<file path="config.mk">
export PLATFORM = ihp-sg13g2
export DESIGN_NAME = uart_rx_buffered
export DESIGN_NICKNAME = d
export VERILOG_FILES = /design/src/rtl/uart_pkg.sv /design/src/rtl/sync_fifo.sv /design/src/rtl/uart_rx_buffered.sv
export SDC_FILE = /design/constraint.sdc
export NUM_CORES = 1
export LEC_CHECK = 0
export BUFFER_PORTS_ARGS = -buffer_cell sg13g2_buf_4
export CAP_MARGIN = 0
export CORE_ASPECT_RATIO = 0.7
export CORE_MARGIN = 22
export CORE_UTILIZATION = 65
export DETAILED_ROUTE_END_ITERATION = 10
export GPL_TIMING_DRIVEN = 0
export PLACE_DENSITY_LB_ADDON = 0.08
export SYNTH_ARGS = -nofsm -noshare
export SYNTH_HDL_FRONTEND = slang
export SYNTH_HIERARCHICAL = 1
export SYNTH_SLANG_ARGS = --single-unit
</file>
<file path="constraint.sdc">
create_clock -name clk -period 3.7 [get_ports clk]
set_input_delay 0.74 -clock clk [delete_from_list [all_inputs] [get_ports clk]]
set_output_delay 0.74 -clock clk [all_outputs]
set_load 0.01 [all_outputs]
</file>
<file path="src/rtl/uart_pkg.sv">
// Shared UART definitions: receiver state encoding and line/baud constants.
package uart_pkg;

  typedef enum logic [2:0] {
    RX_IDLE   = 3'd0,
    RX_START  = 3'd1,
    RX_DATA   = 3'd2,
    RX_PARITY = 3'd3,
    RX_STOP   = 3'd4,
    RX_BREAK  = 3'd5
  } rx_state_e;

  localparam int   BAUD_115200_AT_10MHZ = 87;
  localparam logic IDLE_LINE            = 1'b1;

endpackage

</file>
<file path="src/rtl/sync_fifo.sv">
// First-word-fall-through FIFO; head_o shows the oldest entry, 0 while empty.
module sync_fifo #(
  parameter int WIDTH     = 8,
  parameter int LOG_DEPTH = 4
) (
  input  logic                 clk,
  input  logic                 rst,
  input  logic                 push_i,
  input  logic [WIDTH-1:0]     push_data_i,
  input  logic                 pop_i,
  output logic [WIDTH-1:0]     head_o,
  output logic                 full_o,
  output logic                 empty_o,
  output logic [LOG_DEPTH:0]   count_o
);

  localparam int DEPTH = 2 ** LOG_DEPTH;

  logic [WIDTH-1:0]     mem_q [DEPTH];
  logic [LOG_DEPTH-1:0] wr_ptr_q, rd_ptr_q;
  logic [LOG_DEPTH:0]   count_q;
  logic                 wr_en, rd_en;

  assign empty_o = (count_q == '0);
  assign full_o  = (count_q == (LOG_DEPTH+1)'(DEPTH));
  assign count_o = count_q;
  assign head_o  = empty_o ? '0 : mem_q[rd_ptr_q];

  // A pop frees a slot in the same cycle, so a full FIFO can still accept a push.
  assign rd_en = pop_i && !empty_o;
  assign wr_en = push_i && (!full_o || rd_en);

  always_ff @(posedge clk) begin
    if (rst) begin
      wr_ptr_q <= '0;
      rd_ptr_q <= '0;
      count_q  <= '0;
    end else begin
      if (wr_en) wr_ptr_q <= wr_ptr_q + 1'b1;
      if (rd_en) rd_ptr_q <= rd_ptr_q + 1'b1;
      case ({wr_en, rd_en})
        2'b10:   count_q <= count_q + 1'b1;
        2'b01:   count_q <= count_q - 1'b1;
        default: count_q <= count_q;
      endcase
    end
  end

  always_ff @(posedge clk) begin
    if (wr_en) mem_q[wr_ptr_q] <= push_data_i;
  end

endmodule

</file>
<file path="src/rtl/uart_rx_buffered.sv">
// Buffered UART receiver with false-start, framing and overrun detection.
// Define UART_RX_PARITY_EN to expect an even-parity bit after the data bits.
module uart_rx_buffered
  import uart_pkg::*;
#(
  parameter int CLK_CYCLES     = BAUD_115200_AT_10MHZ,
  parameter int DATA_BITS      = 8,
  parameter int FIFO_LOG_DEPTH = 4
) (
  input  logic                  clk,
  input  logic                  rst,
  input  logic                  uart_rx,
  output logic [DATA_BITS-1:0]  data,
  output logic                  valid,
  input  logic                  ready,
  output logic [FIFO_LOG_DEPTH:0] count,
  output logic                  framing_error,
  output logic                  overrun,
  output logic                  parity_error
);

  localparam int CNT_W = $clog2(CLK_CYCLES);
  localparam int BIT_W = $clog2(DATA_BITS + 1);
  localparam logic [CNT_W-1:0] HALF_LOAD = CNT_W'(CLK_CYCLES / 2 - 1);
  localparam logic [CNT_W-1:0] FULL_LOAD = CNT_W'(CLK_CYCLES - 1);
  localparam logic [BIT_W-1:0] LAST_BIT  = BIT_W'(DATA_BITS - 1);

  logic                 sync1_q, sync2_q, rx_s;
  rx_state_e            state_q, state_d;
  logic [CNT_W-1:0]     cnt_q, cnt_d;
  logic [BIT_W-1:0]     bit_q, bit_d;
  logic [DATA_BITS-1:0] shift_q, shift_d;
  logic                 tick, push_req, fe, fifo_full, fifo_empty;
`ifdef UART_RX_PARITY_EN
  logic                 pbad_q, pbad_d, pe;
`endif

  assign rx_s = sync2_q;
  assign tick = (cnt_q == '0);

  always_comb begin
    state_d  = state_q;
    cnt_d    = tick ? FULL_LOAD : cnt_q - 1'b1;
    bit_d    = bit_q;
    shift_d  = shift_q;
    push_req = 1'b0;
    fe       = 1'b0;
`ifdef UART_RX_PARITY_EN
    pbad_d   = pbad_q;
    pe       = 1'b0;
`endif
    case (state_q)
      RX_IDLE: begin
        cnt_d = '0;
        if (rx_s != IDLE_LINE) begin
          state_d = RX_START;
          cnt_d   = HALF_LOAD;
        end
      end
      RX_START: begin
        bit_d = '0;
        // Line back high at mid start bit means it was a glitch.
        if (tick) state_d = (rx_s == IDLE_LINE) ? RX_IDLE : RX_DATA;
      end
      RX_DATA: begin
        if (tick) begin
          shift_d = {rx_s, shift_q[DATA_BITS-1:1]};
          bit_d   = bit_q + 1'b1;
          if (bit_q == LAST_BIT) begin
`ifdef UART_RX_PARITY_EN
            state_d = RX_PARITY;
`else
            state_d = RX_STOP;
`endif
          end
        end
      end
`ifdef UART_RX_PARITY_EN
      RX_PARITY: begin
        if (tick) begin
          pbad_d  = ^{shift_q, rx_s};
          state_d = RX_STOP;
        end
      end
`endif
      RX_STOP: begin
        if (tick) begin
`ifdef UART_RX_PARITY_EN
          pe       = pbad_q;
          push_req = rx_s && !pbad_q;
`else
          push_req = rx_s;
`endif
          fe      = !rx_s;
          state_d = rx_s ? RX_IDLE : RX_BREAK;
        end
      end
      RX_BREAK: begin
        cnt_d = '0;
        if (rx_s == IDLE_LINE) state_d = RX_IDLE;
      end
      default: state_d = RX_IDLE;
    endcase
  end

  always_ff @(posedge clk) begin
    if (rst) begin
      sync1_q <= IDLE_LINE;
      sync2_q <= IDLE_LINE;
      state_q <= RX_IDLE;
      cnt_q   <= '0;
      bit_q   <= '0;
`ifdef UART_RX_PARITY_EN
      pbad_q  <= 1'b0;
`endif
    end else begin
      sync1_q <= uart_rx;
      sync2_q <= sync1_q;
      state_q <= state_d;
      cnt_q   <= cnt_d;
      bit_q   <= bit_d;
`ifdef UART_RX_PARITY_EN
      pbad_q  <= pbad_d;
`endif
    end
  end

  always_ff @(posedge clk) begin
    shift_q <= shift_d;
  end

  sync_fifo #(
    .WIDTH     (DATA_BITS),
    .LOG_DEPTH (FIFO_LOG_DEPTH)
  ) u_fifo (
    .clk         (clk),
    .rst         (rst),
    .push_i      (push_req),
    .push_data_i (shift_q),
    .pop_i       (ready),
    .head_o      (data),
    .full_o      (fifo_full),
    .empty_o     (fifo_empty),
    .count_o     (count)
  );

  assign valid         = !fifo_empty;
  // When full the FIFO is non-empty, so ready alone decides whether a slot frees up.
  assign overrun       = push_req && fifo_full && !ready;
  assign framing_error = fe;
`ifdef UART_RX_PARITY_EN
  assign parity_error  = pe;
`else
  assign parity_error  = 1'b0;
`endif

endmodule

</file>
### Word level (Yosys, flattened, before mapping)

Memories as Yosys holds them, arrays and structs flattened. A register that Yosys moved wholly into a read port is not among the register bits.
Index checks and enable logic that the tools add are counted.

* register bits: 37
* bits in latches: 0
* RAM bits: 128
* ROM bits: 0
* output and inout bits: 17
* word-level logic and storage cells: 71
* memories: 1

Memories
* u_fifo.mem_q: words 16, bits a word 8, read ports 1, clocked after memory_dff 1, wr ports 1, RTL line sync_fifo.sv:19 `logic [WIDTH-1:0] mem_q [DEPTH];`

* $add $sub $neg: 6
* multipliers: 0
* div/mod/pow operators: 0
* magnitude comparators: 0
* equality and inequality tests: 14
* shifts and indexed selects: 0
* muxes and demuxes: 24
* bitwise logic cells: 0
* reductions and logical operators: 17

Operators by type and width (count)
* 3-bit 2-to-1 mux: 7
* 3-bit case mux with 5 select lines: 1
* 7-bit case mux with 2 select lines: 1
* 4-bit by 1-bit adder with 4-bit output (second input constant): 3
* 4-bit 2-to-1 mux: 3
* 2-bit != test (second input constant): 6
* 5-bit case mux with 2 select lines: 1
* 8-bit 2-to-1 mux: 1
* 4-bit case mux with 2 select lines: 1
* 7-bit logical NOT: 1
* 7-bit 2-to-1 mux: 1
* 7-bit by 1-bit subtractor with 7-bit output (second input constant): 1
* 3-bit == test (second input constant): 2
* 1-bit 2-to-1 mux: 6
* 6-bit 2-to-1 mux: 1
* 6-bit AND reduction: 1
* 5-bit by 1-bit adder with 5-bit output (second input constant): 1
* 5-bit == test (second input constant): 1
* 5-bit logical NOT: 1
* 5-bit by 1-bit subtractor with 5-bit output (second input constant): 1
* 4-bit by 3-bit == test with 1-bit output (second input constant): 1
* 1-bit logical AND: 4
* 1-bit logical NOT: 4
* 2-bit AND reduction: 2
* 8 further kinds: 9

### Depth between registers and ports, before layout

* depth after elaboration: 7
* mapped depth: 10

### Cells and area by module

The synthesis kept the hierarchy.

By module, submodules not included
* sync_fifo: times used 1, cells an instance 462, area an instance 12586.5 um^2, sequential area each 7103.4 um^2
* uart_rx_buffered: times used 1, cells an instance 123, area an instance 2211.8 um^2, sequential area each 1175.7 um^2

### Least setup slack after synthesis

Ideal clock, no wire load.

* path type: reg2out
* start point: register (tool-made name)
* end point: output data[0]
* arrival: 1111 ps
* slack: 1849 ps
* cell stages (with the launch flop): 6
* cells stage by stage: dfrbpq_1 -> buf_2 -> buf_2 -> mux4_1 -> mux4_1 -> and2_1

RTL lines
* end: declaration: RTL line uart_rx_buffered.sv:13 `output logic [DATA_BITS-1:0] data,`

==> flow_summary_export.csv <==
group,metric,value,unit
run_status,status,"complete, but fails checks",
critical_path,cp-start-kind,"flip-flop",
detailed_routing,routed-via-count,5065,
pwr,ir_drop,0.00294,V
synthesis,ys_ff_latch,169,
synthesis,syn_area_per_cell,25.3,µm²
pwr,power_frac_comb,0.106,
global_route,overflow,0,
place,dp_hpwl,18.6,mm
synthesis,yosysTopAreaCell,"dfrbpq_1",
synthesis,ys.flop_type,"dfrbpq_1",
synthesis,synth.top_cell.area_share,0.559,
detailed_routing,antenna_left,0,
global_route,grt_usage,0.0954,
floorplanning,fp.dieW,224,µm
place,io_buffers,19,
detailed_routing,vias_per_cell,5.95,
critical_path,worst_ep_arrival_time,2.11,ns
floorplanning,tap_cells,0,
layout,drive_gt1_frac,0.139,
timing,finalCriticalPeriod,2.85,ns
global_route,grt_max_degree,17,
layout,area_growth,21.6,%
pwr,seqPwrFrac,0.513,
detailed_routing,route.detailed.drc,0,
cts,clk_latency,0.37,ns
layout,diodes,0,
pwr,internal-power,4.08,mW
pwr,clock_power_share,0.381,
pwr,p_leak,429,nW
critical_path,cp_max_fo,8,
cts,cts_resized,0,
timing,whs,0.283,ns
critical_path,required,2.96,ns
detailed_routing,wire_per_inst,31.0,µm
timing,hold_viol,0,
cts,cts_hold_buffers,0,
timing,rsz0062_at_grt,"no",
run_status,violations,"max-fanout violations",
cts,clkTransAtPathRegs,0.03,ns
synthesis,yosysSeqAreaShare,0.559,
synthesis,synth_cells,585,
cts,h-tree-depth,5,
synthesis,synth.cell_area,14800,µm²
floorplanning,coreArea,22500,µm²
timing,max_freq,350,MHz
cts,cts.path.max_buffers,3,
timing,slew_headroom,0.805,
pwr,p_sw_frac,0.181,
place,gp_congestion,0.469,
timing,fanout_violations,1,
cts,cts_buffers,49,
timing,setup_tns,0,ns
place,pre_cts_ws,1.19,ns
layout,fin_cells,851,
detailed_routing,drt-initial-drc-count,250,
synthesis,ys_top_cells_by_area,"dfrbpq_1 (56%), mux2_1 (16%), mux4_1 (10%), buf_8 (2.4%), buf_1 (1.3%)",
detailed_routing,wl_metal2,13.9,mm
cts,postCtsSetupBuffers,0,
pwr,p_per_area,277,nW/µm²
critical_path,end_kind,"primary output",
cts,clock-sinks,169,
cts,cts_tree,"built",
layout,final_nets,848,
global_route,grt_pass1_vias,5384,
pwr,p_total,4.99,mW
detailed_routing,maxUsedRoutingLayer,"Metal4",
synthesis,synthDistinctLibCells,38,
detailed_routing,dr.pass1.iters,4,
detailed_routing,wl,26.4,mm
floorplanning,die_h,170,µm
timing,period_share,0.772,
floorplanning,ioPinCount,21,
flow_run,maxCapViolations,0,
floorplanning,dieArea,38200,µm²
timing,slew_viol_final,0,
timing,tightestPinTransition,0.488,ns
detailed_routing,wl_metal3,11.6,mm
timing,fin_skew,0.00585,ns
cts,cts-root-buf,"buf_8",
detailed_routing,wl_metal4,826,µm
floorplanning,initial_core_util,0.659,
place,dp.cells,793,
synthesis,ys_warn_count,4,
global_route,antenna_found_initial,0,
timing,finalWorstSetupSlack,0.845,ns
pwr,net-switching-power,0.903,mW
critical_path,criticalPathCategory,"flip-flop to primary output",
hold_path,min_path_type,"flip-flop to flip-flop",
global_route,grt_pass1_wl,40.3,mm
timing,setup_violations,0,
floorplanning,fp-row-count,33,
-- path summary, 6_finish.rpt --
| kind | start | to | slack (ns) | cells after the start |
|---|---|---|---|---|
| worst min-delay path | sync1_q | rx_s | 0.28 | 1 |
| worst max-delay path | flip-flop | data[4] | 0.85 | 7 |
| worst max register to register | cnt_q[0] | u_fifo/mem_q[7][1] | 1.50 | 10 |
| worst min register to register | sync1_q | rx_s | 0.28 | 1 |
-- Yosys cell counts, drive strengths merged (3+ instances only) --
master / count
nor4: 5
mux4: 40
a21oi: 10
or3: 3
nand3: 13
a221oi: 5
inv: 12
nand2: 25
xnor2: 7
dfrbpq: 169
nor2: 19
nor2b: 9
a21o: 4
nor3: 8
o21ai: 15
nand4: 4
nand2b: 7
buf: 58
and2: 17
xor2: 5
or2: 3
mux2: 140
-- placed cells by master (no fill, tap or decap) --
| cell type | n |
|---|---|
| mux2_1 | 131 |
| nand2b_1 | 6 |
| o21ai_1 | 15 |
| tiehi | 169 |
| nand2_1 | 24 |
| xor2_1 | 5 |
| mux2_2 | 9 |
| buf_16 | 16 |
| or4_2 | 1 |
| nand2b_2 | 1 |
| nor3_2 | 1 |
| nand3_1 | 13 |
| xnor2_1 | 7 |
| nand3b_1 | 1 |
| nor4_2 | 4 |
| a21o_1 | 4 |
| and2_1 | 17 |
| or4_1 | 1 |
| or2_1 | 2 |
| mux4_1 | 40 |
| nand2_2 | 1 |
| tielo | 1 |
| a21oi_2 | 1 |
| a22oi_1 | 1 |
| buf_4 | 26 |
| nor2_1 | 19 |
| or2_2 | 1 |
| buf_2 | 9 |
| a221oi_1 | 5 |
| inv_1 | 21 |
| buf_1 | 49 |
| a21oi_1 | 9 |
| nor2b_1 | 9 |
| nand4_1 | 4 |
| nor3_1 | 7 |
| buf_8 | 48 |
| nor4_1 | 1 |
| or3_1 | 3 |
| dfrbpq_1 | 169 |
-- flip-flops by register name, summed over array words and instances (netlist names), 3 cells and up, named ones only --
name / count
u_fifo/mem_q: 128
shift_q: 8
cnt_q: 7
u_fifo/count_o: 5
bit_q: 4
u_fifo/rd_ptr_q: 4
u_fifo/wr_ptr_q: 4
state_q: 3
-- logic make-up (layout without fill, tap and decap cells) --
group / Yosys count / after routing / share of synthesized area
muxes: 180 / 180 / 0.276
DFF: 169 / 169 / 0.559
and+or+nand+nor: 116 / 116 / 0.0728
buffers and inverters: 70 / 169 / 0.0539
AOI/OAI and AO/OA: 35 / 35 / 0.0248
xor gates and xnor gates: 12 / 12 / 0.0118
other: 3 / 170 / 0.00147
-- critical path, cell delays in order (launching register included) --
cell and delay [ns]:
dfrbpq_1 0.17, buf_2 0.22, buf_2 0.19, buf_1 0.41, mux4_1 0.36, mux4_1 0.21
and2_1 0.09, buf_4 0.08
-- routing by layer --
metal,GRT usage,vias up
Metal5,0,-
Metal2,0.242,2313
Metal1,-,2628
Metal4,0.00307,0
Metal3,0.149,124
-- power by group through the flow --
stage	sequential (mW)	combinational, mW	clock (mW)
after detailed placement	2.58	0.524	0
after CTS	2.56	0.529	1.90
after global routing	2.56	0.573	1.99
after floorplan	2.57	0.361	0
final	2.56	0.528	1.90
after global placement	2.58	0.493	0
-- through the flow --
stage / utilization / area (µm²)
6_report: 0.802 / 18000
5_1_grt: 0.802 / 18000
4_1_cts: 0.802 / 18000
3_5_place_dp: 0.732 / 16400
3_3_place_gp: 0.725 / 16300
2_1_floorplan: - / 16000
-- final cells by class --
type / instances / area (µm²)
multi-input combinational: 343 / 5700
clock buffer: 49 / 1500
inverter: 12 / 65.3
clock inverter: 9 / 49.0
fill: 746 / 4450
tie: 170 / 1230
buffer: 58 / 733
sequential: 169 / 8280
timing repair buffer: 41 / 435
Note: power is estimated with default switching activity, not from simulation.
